### config.mk
export PLATFORM = asap7
export DESIGN_NAME = cla_sub_pipe
export DESIGN_NICKNAME = d
export VERILOG_FILES = /design/src/rtl/cla_pkg.sv /design/src/rtl/cla_nibble_add.sv /design/src/rtl/cla_sub_pipe.sv
export SDC_FILE = /design/constraint.sdc
export NUM_CORES = 1
export LEC_CHECK = 0
export ABC_AREA = 1
export BUFFER_PORTS_ARGS = -buffer_cell BUFx4_ASAP7_75t_R
export CAP_MARGIN = 5
export CORE_ASPECT_RATIO = 1.75
export CORE_MARGIN = 2
export CORE_UTILIZATION = 35
export CORNER = BC
export CTS_CLUSTER_DIAMETER = 10
export CTS_CLUSTER_SIZE = 8
export DETAILED_ROUTE_END_ITERATION = 8
export PLACE_DENSITY = 0.54
export SLEW_MARGIN = 5
export SYNTH_ARGS = -nofsm -noshare
export SYNTH_HDL_FRONTEND = slang
export SYNTH_SLANG_ARGS = --single-unit
### constraint.sdc
# times in ps, capacitances in fF
create_clock -name clk -period 180 [get_ports clk]
set_input_delay 36 -clock clk [delete_from_list [all_inputs] [get_ports clk]]
set_output_delay 36 -clock clk [all_outputs]
set_load 1 [all_outputs]
### src/rtl/cla_pkg.sv
// Shared types and carry-lookahead helper for the nibble-grouped add/sub datapath.
package cla_pkg;

    localparam int unsigned CLA_WIDTH = 8;
    localparam int unsigned CLA_HALF  = CLA_WIDTH / 2;

    typedef logic [CLA_WIDTH-1:0] operand_t;
    typedef logic [CLA_WIDTH:0]   result_t;
    typedef logic [CLA_HALF-1:0]  half_t;

    // Stage-1 payload: finished low half plus the high-half operands still to add.
    typedef struct packed {
        half_t a_hi;
        half_t bn_hi;
        half_t lo;
        logic  carry;
    } s1_t;

    // Carries into every bit of a group, each expanded as a flat sum of products.
    function automatic logic [CLA_HALF:0] cla_group(input half_t p, input half_t g, input logic cin);
        logic [CLA_HALF:0] c;
        logic              prop;
        c    = '0;
        c[0] = cin;
        for (int i = 0; i < int'(CLA_HALF); i++) begin
            c[i+1] = g[i];
            prop   = p[i];
            for (int j = i - 1; j >= 0; j--) begin
                c[i+1] = c[i+1] | (prop & g[j]);
                prop   = prop & p[j];
            end
            c[i+1] = c[i+1] | (prop & cin);
        end
        return c;
    endfunction

endpackage

### src/rtl/cla_nibble_add.sv
// Combinational half-width carry-lookahead adder with group propagate/generate.
module cla_nibble_add
    import cla_pkg::*;
(
    input  logic [CLA_HALF-1:0] a,
    input  logic [CLA_HALF-1:0] b,
    input  logic                cin,
    output logic [CLA_HALF-1:0] s,
    output logic                cout,
    output logic                gp,
    output logic                gg
);

    half_t             p;
    half_t             g;
    logic [CLA_HALF:0] c;
    logic              gen_acc;

    always_comb begin
        p       = a ^ b;
        g       = a & b;
        c       = cla_group(p, g, cin);
        s       = p ^ c[CLA_HALF-1:0];
        cout    = c[CLA_HALF];
        gp      = &p;
        // Group generate: carry out of the group with no carry in.
        gen_acc = 1'b0;
        for (int i = 0; i < int'(CLA_HALF); i++) begin
            gen_acc = g[i] | (p[i] & gen_acc);
        end
        gg      = gen_acc;
    end

endmodule

### src/rtl/cla_sub_pipe.sv
// Two-stage valid/ready subtractor: diff = A - B - bIn, MSB of diff is borrow-out.
// Optional signed-overflow output enabled by defining CLA_SUB_OVF_EN.
module cla_sub_pipe
    import cla_pkg::*;
#(
    parameter int unsigned WIDTH = CLA_WIDTH
)
(
    input  logic             clk,
    input  logic             rst,
    input  logic [WIDTH-1:0] A,
    input  logic [WIDTH-1:0] B,
    input  logic             bIn,
    input  logic             in_valid,
    output logic             in_ready,
    output logic [WIDTH:0]   diff,
    output logic             out_valid,
`ifdef CLA_SUB_OVF_EN
    output logic             ovf,
`endif
    input  logic             out_ready
);

    localparam int unsigned HALF = WIDTH / 2;

    logic [WIDTH-1:0] b_n;
    logic [HALF-1:0]  lo_s;
    logic             lo_cout;
    logic             lo_gp;
    logic             lo_gg;
    logic [HALF-1:0]  hi_s;
    logic             hi_cout;
    logic             hi_gp;
    logic             hi_gg;

    logic             s1_valid;
    s1_t              s1_q;
    s1_t              s1_d;
    logic             s1_advance;
    logic             accept;
    logic [WIDTH:0]   diff_d;
`ifdef CLA_SUB_OVF_EN
    logic             ovf_d;
`endif

    // Group P/G are for callers chaining nibbles; the two-stage split uses ripple-out carries.
    logic grp_unused;
    assign grp_unused = ^{lo_gp, lo_gg, hi_gp, hi_gg};

    // Subtraction as A + ~B with carry-in = ~bIn.
    assign b_n = ~B;

    cla_nibble_add u_lo (
        .a    (A[HALF-1:0]),
        .b    (b_n[HALF-1:0]),
        .cin  (~bIn),
        .s    (lo_s),
        .cout (lo_cout),
        .gp   (lo_gp),
        .gg   (lo_gg)
    );

    cla_nibble_add u_hi (
        .a    (s1_q.a_hi),
        .b    (s1_q.bn_hi),
        .cin  (s1_q.carry),
        .s    (hi_s),
        .cout (hi_cout),
        .gp   (hi_gp),
        .gg   (hi_gg)
    );

    // Handshake and next-state payloads.
    always_comb begin
        s1_advance  = s1_valid && (!out_valid || out_ready);
        in_ready    = !s1_valid || s1_advance;
        accept      = in_valid && in_ready;

        s1_d.a_hi   = A[WIDTH-1:HALF];
        s1_d.bn_hi  = b_n[WIDTH-1:HALF];
        s1_d.lo     = lo_s;
        s1_d.carry  = lo_cout;

        diff_d      = {~hi_cout, hi_s, s1_q.lo};
`ifdef CLA_SUB_OVF_EN
        // Sign of B is the complement of the stored ~B sign bit.
        ovf_d       = (s1_q.a_hi[HALF-1] == s1_q.bn_hi[HALF-1]) &&
                      (hi_s[HALF-1] != s1_q.a_hi[HALF-1]);
`endif
    end

    always_ff @(posedge clk) begin
        if (rst) begin
            s1_valid  <= 1'b0;
            s1_q      <= '0;
            out_valid <= 1'b0;
            diff      <= '0;
`ifdef CLA_SUB_OVF_EN
            ovf       <= 1'b0;
`endif
        end else begin
            if (accept) begin
                s1_q     <= s1_d;
                s1_valid <= 1'b1;
            end else if (s1_advance) begin
                s1_valid <= 1'b0;
            end

            if (s1_advance) begin
                out_valid <= 1'b1;
                diff      <= diff_d;
`ifdef CLA_SUB_OVF_EN
                ovf       <= ovf_d;
`endif
            end else if (out_ready) begin
                out_valid <= 1'b0;
            end
        end
    end

endmodule

### asap7_excerpts/config.mk
# Excerpt of asap7/config.mk
# A value set with ?= is a default, which the design's own settings replace.
export DONT_USE_CELLS          = *x1p*_ASAP7* *xp*_ASAP7*
export DONT_USE_CELLS          += SDF* ICG*
export IO_PLACER_H             ?= M4
export IO_PLACER_V             ?= M5
export PLACE_DENSITY ?= 0.60
export MIN_ROUTING_LAYER       ?= M2
export MIN_CLK_ROUTING_LAYER   ?= M4
export MAX_ROUTING_LAYER       ?= M7
### asap7_excerpts/tech.lef
# Excerpt of asap7/lef/asap7_tech_1x_201209.lef
LAYER M2
  TYPE ROUTING ;
  DIRECTION HORIZONTAL ;
  WIDTH 0.018 ;
  PITCH 0.045 0.036 ;
END M2
LAYER M3
  TYPE ROUTING ;
  DIRECTION VERTICAL ;
  PITCH 0.036 ;
  WIDTH 0.018 ;
END M3
LAYER M4
  TYPE ROUTING ;
  DIRECTION HORIZONTAL ;
  PITCH 0.048 ;
  WIDTH 0.024 ;
END M4
LAYER M5
  TYPE ROUTING ;
  DIRECTION VERTICAL ;
  PITCH 0.048 ;
  WIDTH 0.024 ;
END M5
LAYER M6
  TYPE ROUTING ;
  DIRECTION HORIZONTAL ;
  PITCH 0.064 ;
  WIDTH 0.032 ;
END M6
LAYER M7
  TYPE ROUTING ;
  DIRECTION VERTICAL ;
  PITCH 0.064 ;
  WIDTH 0.032 ;
  TYPE ROUTING ;
  DIRECTION VERTICAL ;
END M7
# Excerpt of asap7/lef/asap7sc7p5t_28_R_1x_220121a.lef
SITE asap7sc7p5t
  CLASS CORE ;
  SIZE 0.054 BY 0.270 ;
END asap7sc7p5t
### asap7_excerpts/setRC.tcl
# Excerpt of asap7/setRC.tcl
# kohm/um and fF/um, for estimates until the routed wires are extracted.
set_layer_rc -layer M2 -resistance 4.62311E-02 -capacitance 1.84542E-01
set_layer_rc -layer M3 -resistance 3.63251E-02 -capacitance 1.53955E-01
set_layer_rc -layer M4 -resistance 2.03083E-02 -capacitance 1.89434E-01
set_layer_rc -layer M5 -resistance 1.93005E-02 -capacitance 1.71593E-01
set_layer_rc -layer M6 -resistance 1.18619E-02 -capacitance 1.76146E-01
set_layer_rc -layer M7 -resistance 1.25311E-02 -capacitance 1.47030E-01
set_wire_rc -signal -resistance 3.23151E-02 -capacitance 1.73323E-01
set_wire_rc -clock -resistance 5.13971E-02 -capacitance 1.44549E-01
### asap7_excerpts/cells.lib
/* Excerpt of the cell library that the flow read, with its values unchanged. Cells: for some kinds
   of gate, the type with the most total area after synthesis. Some cells of the worst setup path
   after synthesis are included. Some of that path's arcs have their delay table, with only the
   index points near the path's slews and loads. Of an arc's conditions, only those that set its
   delay on the path are kept. All files have the units and conditions of the first. Everything else
   is left out. */
/* asap7/lib/NLDM/asap7sc7p5t_AO_RVT_FF_nldm_211120.lib.gz */
library (asap7sc7p5t_AO_RVT_FF_nldm_211120) {
  delay_model : table_lookup;
  capacitive_load_unit (1,ff);
  leakage_power_unit : "1pW";
  time_unit : "1ps";
  voltage_unit : "1V";
  input_threshold_pct_fall : 50;
  input_threshold_pct_rise : 50;
  nom_temperature : 0;
  nom_voltage : 0.77;
  output_threshold_pct_fall : 50;
  output_threshold_pct_rise : 50;
  slew_lower_threshold_pct_fall : 10;
  slew_lower_threshold_pct_rise : 10;
  slew_upper_threshold_pct_fall : 90;
  slew_upper_threshold_pct_rise : 90;
  operating_conditions (PVT_0P77V_0C) {
    process : 1;
    temperature : 0;
    voltage : 0.77;
  }
  cell (AOI21x1_ASAP7_75t_R) {
    area : 0.11664;
    leakage_power () {
      value : 80.7926;
    }
    pin (Y) {
      direction : output;
      function : "(!A1 * !B) + (!A2 * !B)";
    }
    pin (A1) {
      direction : input;
      capacitance : 1.23979;
      rise_capacitance : 1.22328;
      fall_capacitance : 1.23979;
    }
    pin (A2) {
      direction : input;
      capacitance : 1.08977;
      rise_capacitance : 1.08884;
      fall_capacitance : 1.08977;
    }
    pin (B) {
      direction : input;
      capacitance : 1.24162;
      rise_capacitance : 1.24162;
      fall_capacitance : 1.23913;
    }
  }
}
/* asap7/lib/NLDM/asap7sc7p5t_INVBUF_RVT_FF_nldm_220122.lib.gz */
library (asap7sc7p5t_INVBUF_RVT_FF_nldm_211120) {
  lu_table_template (delay_template_7x7_x1) {
    variable_1 : input_net_transition;
    variable_2 : total_output_net_capacitance;
  }
  cell (INVx1_ASAP7_75t_R) {
    area : 0.04374;
    leakage_power () {
      value : 32.6162;
    }
    pin (Y) {
      direction : output;
      function : "!A";
      timing () {
        related_pin : "A";
        timing_sense : negative_unate;
        timing_type : combinational;
        cell_fall (delay_template_7x7_x1) {
          index_1 ("20, 40");
          index_2 ("1.44, 2.88");
          values ( \
            "10.1602, 14.3589", \
            "13.0167, 18.6943" \
          );
        }
      }
    }
    pin (A) {
      direction : input;
      capacitance : 0.683716;
      rise_capacitance : 0.683678;
      fall_capacitance : 0.683716;
    }
  }
}
/* asap7/lib/NLDM/asap7sc7p5t_OA_RVT_FF_nldm_211120.lib.gz */
library (asap7sc7p5t_OA_RVT_FF_nldm_211120) {
  lu_table_template (delay_template_7x7_x1) {
    variable_1 : input_net_transition;
    variable_2 : total_output_net_capacitance;
  }
  cell (OA21x2_ASAP7_75t_R) {
    area : 0.10206;
    pin (Y) {
      direction : output;
      function : "(A1 * B) + (A2 * B)";
      timing () {
        related_pin : "A2";
        timing_sense : positive_unate;
        timing_type : combinational;
        cell_rise (delay_template_7x7_x1) {
          index_1 ("5, 10");
          index_2 ("1.44, 2.88");
          values ( \
            "15.2143, 17.7537", \
            "16.5926, 19.1316" \
          );
        }
      }
    }
    pin (A1) {
      direction : input;
      capacitance : 0.618357;
      rise_capacitance : 0.61012;
      fall_capacitance : 0.618357;
    }
    pin (A2) {
      direction : input;
      capacitance : 0.64849;
      rise_capacitance : 0.64849;
      fall_capacitance : 0.648421;
    }
    pin (B) {
      direction : input;
      capacitance : 0.636321;
      rise_capacitance : 0.636321;
      fall_capacitance : 0.629252;
    }
  }
}
/* asap7/lib/NLDM/asap7sc7p5t_SIMPLE_RVT_FF_nldm_211120.lib.gz */
library (asap7sc7p5t_SIMPLE_RVT_FF_nldm_250407) {
  lu_table_template (delay_template_7x7) {
    variable_1 : input_net_transition;
    variable_2 : total_output_net_capacitance;
  }
  cell (FAx1_ASAP7_75t_R) {
    area : 0.20412;
    cell_leakage_power : 145.43;
    leakage_power () {
      value : 145.43;
    }
    pin (CON) {
      direction : output;
      function : "(!A * !B) + (!A * !CI) + (!B * !CI)";
      timing () {
        related_pin : "B";
        timing_sense : negative_unate;
        timing_type : combinational;
        when : "(!A * CI)";
        cell_rise (delay_template_7x7) {
          index_1 ("10, 20, 40");
          index_2 ("2.88, 5.76, 11.52");
          values ( \
            "27.7432, 42.5337, 71.8352", \
            "30.7468, 45.6211, 74.9843", \
            "36.9912, 51.918, 81.3386" \
          );
        }
      }
      timing () {
        related_pin : "CI";
        timing_sense : negative_unate;
        timing_type : combinational;
        when : "(A * !B)";
        cell_fall (delay_template_7x7) {
          index_1 ("40, 80");
          index_2 ("0.72, 1.44, 2.88");
          values ( \
            "19.2568, 23.4233, 30.4684", \
            "24.2047, 29.6151, 38.8998" \
          );
        }
      }
    }
    pin (SN) {
      direction : output;
      function : "(A * B * !CI) + (A * !B * CI) + (!A * B * CI) + (!A * !B * !CI)";
    }
    pin (A) {
      direction : input;
      capacitance : 2.04328;
      rise_capacitance : 2.04328;
      fall_capacitance : 2.0414;
    }
    pin (B) {
      direction : input;
      capacitance : 2.24198;
      rise_capacitance : 2.23871;
      fall_capacitance : 2.24198;
    }
    pin (CI) {
      direction : input;
      capacitance : 1.65129;
      rise_capacitance : 1.64904;
      fall_capacitance : 1.65129;
    }
  }
  cell (XNOR2x2_ASAP7_75t_R) {
    area : 0.16038;
    pin (Y) {
      direction : output;
      function : "(A * B) + (!A * !B)";
      timing () {
        related_pin : "A";
        timing_sense : non_unate;
        timing_type : combinational;
        cell_rise (delay_template_7x7) {
          index_1 ("10, 20, 40");
          index_2 ("1.44, 2.88");
          values ( \
            "21.8907, 24.1635", \
            "23.9129, 26.1828", \
            "26.8231, 29.0927" \
          );
        }
      }
    }
    pin (A) {
      direction : input;
      capacitance : 1.08224;
      rise_capacitance : 1.07583;
      fall_capacitance : 1.08224;
    }
    pin (B) {
      direction : input;
      capacitance : 1.01434;
      rise_capacitance : 1.01434;
      fall_capacitance : 0.918217;
    }
  }
}
/* asap7/lib/NLDM/asap7sc7p5t_SEQ_RVT_FF_nldm_220123.lib */
library (asap7sc7p5t_SEQ_RVT_FF_nldm_220123) {
  lu_table_template (delay_template_7x7) {
    variable_1 : input_net_transition;
    variable_2 : total_output_net_capacitance;
  }
  cell (DFFHQNx1_ASAP7_75t_R) {
    area : 0.2916;
    leakage_power () {
      value : 150.698;
    }
    pin (QN) {
      direction : output;
      function : "IQN";
      timing () {
        related_pin : "CLK";
        timing_sense : non_unate;
        timing_type : rising_edge;
        cell_rise (delay_template_7x7) {
          index_1 ("5, 10");
          index_2 ("1.44, 2.88");
          values ( \
            "37.0862, 42.5329", \
            "38.6193, 44.0722" \
          );
        }
      }
    }
    pin (CLK) {
      direction : input;
      capacitance : 0.52201;
      rise_capacitance : 0.517449;
      fall_capacitance : 0.52201;
    }
    pin (D) {
      direction : input;
      capacitance : 0.62135;
      rise_capacitance : 0.62135;
      fall_capacitance : 0.619256;
    }
    ff (IQN,IQNN) {
      clocked_on : "CLK";
      next_state : "!D";
    }
  }
}
## After elaboration in Yosys (flattened, before gate mapping)

Index checks and enable logic that the tools add are counted.

- Bits in registers: 24
- Latch bits: 0
- Bits in writable memories: 0
- Bits in read-only memories: 0
- Output and inout bits: 11
- Word-level logic and storage cells: 80
- Memories: 0

- Add/sub/neg operators: 0
- Multipliers: 0
- Div/mod/pow operators: 0
- Magnitude comparators: 0
- Equal/unequal tests: 0
- Shifts and indexed selects: 0
- Mux-type cells: 4
- Bitwise logic cells: 61
- Reductions and logical operators: 8

Operator list:

| operator | number |
|---|---|
| AND 1 bit | 32 |
| OR 1 bit | 20 |
| XOR 4 bit | 4 |
| AND 4 bit | 2 |
| inverter 8 bit | 1 |
| 2-to-1 mux 1 bit | 4 |
| nonzero test 2 bit | 2 |
| logical AND 1 bit | 2 |
| logical NOT 1 bit | 2 |
| logical OR 1 bit | 2 |
| inverter 1 bit | 2 |

## Depth between registers and ports, before layout

- Word-level depth: 7
- Gate-level depth with buffers: 7

## Modules after synthesis

A second synthesis with hierarchy kept.

- Cells, all modules: 209
- Area total of the unflattened synthesis: 24.815 sq um

Modules (own cells, without submodules):

| module | times used | cells each | area each (sq um) |
|---|---|---|---|
| cla_sub_pipe | 1 | 143 | 17.525 |
| cla_nibble_add | 2 | 33 | 3.645 |

## Worst setup path after synthesis

OpenSTA, ideal clock, no wires.

- Path type: register to register
- From: reg s1_q[9] in the netlist's numbering
- To: reg diff[6]
- Setup time: 15.0 ps
- Data arrival time: 147.1 ps
- Data required time: 165.0 ps
- Slack: 17.9 ps
- Cell stages (with the launch flop): 6
- Period minus slack after synthesis: 162.1 ps
- Cells stage by stage: DFFHQNx1 -> INVx1 -> FAx1 -> FAx1 -> XNOR2x2 -> OA21x2

- Word-level cells in the longest chain between the ends: 5
- Elaborated cells between the ends (all ways): 8
- Those cells by class: bitwise: 8

Ends and longest elaborated chain:

| what | RTL line | source |
|---|---|---|
| start, declared | cla_sub_pipe.sv:37 | `s1_t s1_q;` |
| start signal, assigned | cla_sub_pipe.sv:95 | `s1_q <= '0;` |
| start signal, assigned | cla_sub_pipe.sv:103 | `s1_q <= s1_d;` |
| AND 4 bit / XOR 4 bit (equally long branches) | cla_nibble_add.sv:21, cla_nibble_add.sv:20 |  |
| AND 1 bit, on equally long branches | cla_pkg.sv:29, cla_pkg.sv:30 |  |
| OR 1 bit / AND 1 bit (equally long branches) | cla_pkg.sv:29, cla_pkg.sv:32 |  |
| OR 1 bit * | cla_pkg.sv:32 | `c[i+1] = c[i+1] \| (prop & cin);` |
| XOR 4 bit * | cla_nibble_add.sv:23 | `s = p ^ c[CLA_HALF-1:0];` |
| end signal, assigned | cla_sub_pipe.sv:111 | `diff <= diff_d;` |
| end, declared | cla_sub_pipe.sv:16 | `output logic [WIDTH:0] diff,` |

Mark *: on every way between the ends. The rest lies on a longest branch, timed or not.
A chain may end at the register's enable or synchronous reset.

## Worst setup path after layout

- From: reg out_valid
- To: out in_ready

- Word-level cells in the longest chain between the ends: 4

Ends and longest elaborated chain:

| what | RTL line | source |
|---|---|---|
| start, declared | cla_sub_pipe.sv:17 | `output logic out_valid,` |
| start signal, assigned | cla_sub_pipe.sv:96 | `out_valid <= 1'b0;` |
| start signal, assigned | cla_sub_pipe.sv:110 | `out_valid <= 1'b1;` |
| start signal, assigned | cla_sub_pipe.sv:116 | `out_valid <= 1'b0;` |
| logical NOT 1 bit | cla_sub_pipe.sv:75 | `s1_advance = s1_valid && (!out_valid \|\| out_ready);` |
| logical OR 1 bit | cla_sub_pipe.sv:75 |  |
| logical AND 1 bit | cla_sub_pipe.sv:75 |  |
| logical OR 1 bit | cla_sub_pipe.sv:76 | `in_ready = !s1_valid \|\| s1_advance;` |
| end, declared | cla_sub_pipe.sv:15 | `output logic in_ready,` |

Every way passes these cells.

## Cells and area after synthesis, for the excerpt's cell types

Cells by type:

| cell type | number | area of all instances (sq um) |
|---|---|---|
| DFFHQNx1 | 24 | 6.998 |
| AOI21x1 | 23 | 2.683 |
| INVx1 | 31 | 1.356 |
| FAx1 | 4 | 0.816 |
| OA21x2 | 8 | 0.816 |
| XNOR2x2 | 4 | 0.642 |
| other types (17) | 54 | 5.438 |
| total | 148 | 18.750 |

## Cell delays on the worst setup path before layout

OpenSTA, ideal clock, no wires.

- Path type: register to register
- Launch clock arrival: 0.0 ps

Arc by arc:

| cell type | pins | edges | slew at the input (ps) | output load (fF) | arc delay (ps) |
|---|---|---|---|---|---|
| DFFHQNx1 | CLK->QN | rise->rise | 0.0 | 2.56 | 39.8 |
| INVx1 | A->Y | rise->fall | 24.0 | 2.24 | 13.2 |
| FAx1 | B->CON | fall->rise | 16.4 | 3.39 | 32.3 |
| FAx1 | CI->CON | rise->fall | 53.6 | 1.08 | 23.3 |
| XNOR2x2 | A->Y | fall->rise | 30.7 | 0.65 | 24.2 |
| OA21x2 | A2->Y | rise->rise | 7.1 | 0.62 | 14.3 |

- Data arrival time: 147.1 ps
- Data required time: 165.0 ps
- Slack: 17.9 ps

==> reports/metrics.cfg <==
[grt]
grt-ovfl-total = 0
grtUsagem4_pct = 1.99
track_usage_pct = 3.14
m2_usage_pct = 6.16
grt_max_degree = 22
grtUsagem3_pct = 5.84
grt.busiest_layer = M2
first_global_vias = 1209
grt_pass1_wl_microns = 541

[worst_setup_path]
cp_data_arrival_time_ps = 139
r2r_slack_ps = 25
reg2reg_depth = 7
r2r-start = out_valid$_SDFFE_PP0P_
start_kind = flop
cp_slowest_stage_delay_ps = 48
critPathCaptureType = primary output
worstPathMaxFanout = 3
crit_chain = NOR2x2 -> AND2x4 -> INVx6 -> BUFx4
rr_endpoint = s1_q[8]$_SDFFE_PP0P_
critPathKind = reg2out
crit_slowest_cell = DFFHQNx1
crit_required_ps = 144

[drt]
drt_iter0_drc = 12
routedWlPerCell_microns = 1.23
first_pass_iters = 2
drc_errors = 0
num_vias = 1185
routed_wl_microns = 309
avgViaCountPerCell = 4.70
antenna_left = 0

[clock_tree]
clkLatencyLatePin_ps = 36
cts_root_buf = BUFx2
cts_hold_buf = 0
cts_sinks = 24
htree_levels = 1
clk_pin_slew_ps = 28
post_cts_resized = 0
cts_max_path_buffers = 2
cts_tree = done
numCtsBuffers = 3

[timing]
finalCriticalPeriod_ps = 175
fmax_mhz = 5710
finalSetupTns_ps = 0
tightest_slew_ps = 43.4
setup_viol = 0
finalMaxSlewViolations = 0
min_period_over_period_pct = 97.3
rsz0062_at_grt = no
skew_ps = 2.77
slew_headroom_pct = 86.4
hold_viol = 0

[floorplanning]
die_w_microns = 9.53
die_height_microns = 13.7
core_area_sq_um = 51.5
pin_count = 32
dieArea_sq_um = 130
start_util_pct = 36.4
rows = 35

[final_layout]
fill_cells = 290
nets = 209
finalInstanceArea_sq_um = 24.0
mostFrequentLayoutCells = 31 x INVx1, 31 x BUFx4, 24 x DFFHQNx1, 23 x AOI21x1, 18 x AO21x1
antenna_cells = 0
instances_no_fill = 252
drive_gt1_share_pct = 35.2
syn2layout_area_growth_pct = 28.1

[pwr]
power_density_nw_per_um2 = 18400
power_switching_uw = 131
finalPower_uw = 443
switching_share_pct = 29.6
p_seq_share_pct = 52.3
p_int_uw = 312
peakVddDrop_mv = 6.98
p_leak_uw = 0.0136
p_comb_share_pct = 29.4
p_clk_share_pct = 18.3

[worst_hold_path]
whs_endpoint = s1_q[5]$_SDFFE_PP0P_
hold_class = in2reg
hold_depth = 2
hp-start = B[4]

[yosys]
ys_seq_area_share_pct = 37.3
syn_area_sq_um = 18.8
ys_warn_count = 1
syn_inst = 148
ys_ff_latch = 24
ys_types = 23
syn_avg_cell_area_sq_um = 0.127
syn_nets = 173

[run]
maxCapViolations = 0

[placed_design]
gp_congestion = 0.487
hpwl_microns = 273
placed_area_sq_um = 23.7
dp_cells = 248
port_buffers = 31

[run_status]
status = completed

cell usage after synthesis (all sizes together):
cell type	instances	area, sq um
INV	34	1.59
DFFHQN	24	7.00
AOI21	23	2.68
AO21	18	1.57
NOR2	8	0.758
OA21	8	0.816
NAND2	6	0.583
AND2	4	0.408
BUF	4	0.554
FA	4	0.816
OAI21	4	0.467
XNOR2	4	0.642
OR2	2	0.175
XOR2	2	0.321
AND3	1	0.0875
MAJ	1	0.131
OAI22	1	0.146
state kept, by name, indices dropped and copies added, names as in the netlist:
register and count:
diff 9, diff_d 4, out_valid 1, s1_q 9, s1_valid 1
kinds of logic (layout without fill, tap and decap cells):
kind of cell,Yosys count,in the layout,synth area share [%]
buffers and inverters,38,72,11.4
XOR/XNOR,6,6,5.13
flip-flops,24,24,37.3
AO/OA/AOI/OAI,54,54,30.3
adder cells (fa/ha/maj),5,5,5.05
AND/OR/NAND/NOR,21,21,10.7
through the flow:
step / hold slack, ps / worst slack (ps) / util [%]
CTS: 6.28 / 1.98 / 46.4
finish: 7.45 / 4.95 / 46.6
global placement: 35.9 / 11.3 / 46.0
detailed placement: 36.3 / 9.01 / 46.0
global route: 5.27 / 0.131 / 46.6
floorplan: 31.8 / 17.9 / -
cell type report:
| cell class | count | area [sq um] | area share [%] |
|---|---|---|---|
| clock buffer | 3 | 0.219 | 0.910 |
| inverter | 34 | 1.59 | 6.61 |
| multi-input combinational | 86 | 9.61 | 40.0 |
| sequential | 24 | 7.00 | 29.1 |
| tap | 70 | 2.04 | 8.50 |
| timing repair buffer | 35 | 3.57 | 14.9 |
worst max-delay path, delay by kind of cell, from the launching register on:
| family | cells | cell delay, ps |
|---|---|---|
| buf+inv | 2 | 23 |
| simple gates | 2 | 30 |
| flops | 1 | 48 |
routing by layer:
metal,up-vias,routed length [microns]
M1,523,-
M2,598,116
M3,45,145
M4,19,31
M5,0,17
M6,0,0
M7,-,0
what timing repair did:
item,4_1_cts,5_1_grt
setup buffers,0,1
endpoints found under the setup margin,0,1
hold endpoints to repair,0,0
worst max path at each step:
stage	cells after the start	start	slack [ps]	to
6_report	4	out_valid$_SDFFE_PP0P_	5	in_ready
5_1_grt	4	out_valid$_SDFFE_PP0P_	0.1	in_ready
4_1_cts	4	out_valid$_SDFFE_PP0P_	2	in_ready
3_5_place_dp	7	B[0]	9	diff_d[2]$_SDFFE_PP0P_
3_3_place_gp	7	B[0]	11	diff_d[2]$_SDFFE_PP0P_
2_1_floorplan	5	s1_q[9]$_SDFFE_PP0P_	18	diff[6]$_SDFFE_PP0P_
power by group through the flow:
stage | clock network (uW) | logic (uW) | registers [uW]
global placement | 0 | 131 | 239
detailed placement | 0 | 132 | 239
global route | 87.8 | 138 | 233
finish | 81.0 | 130 | 232
floorplan | 0 | 96.7 | 238
CTS | 84.0 | 132 | 232
No activity file was read; power rests on OpenSTA's default activity.
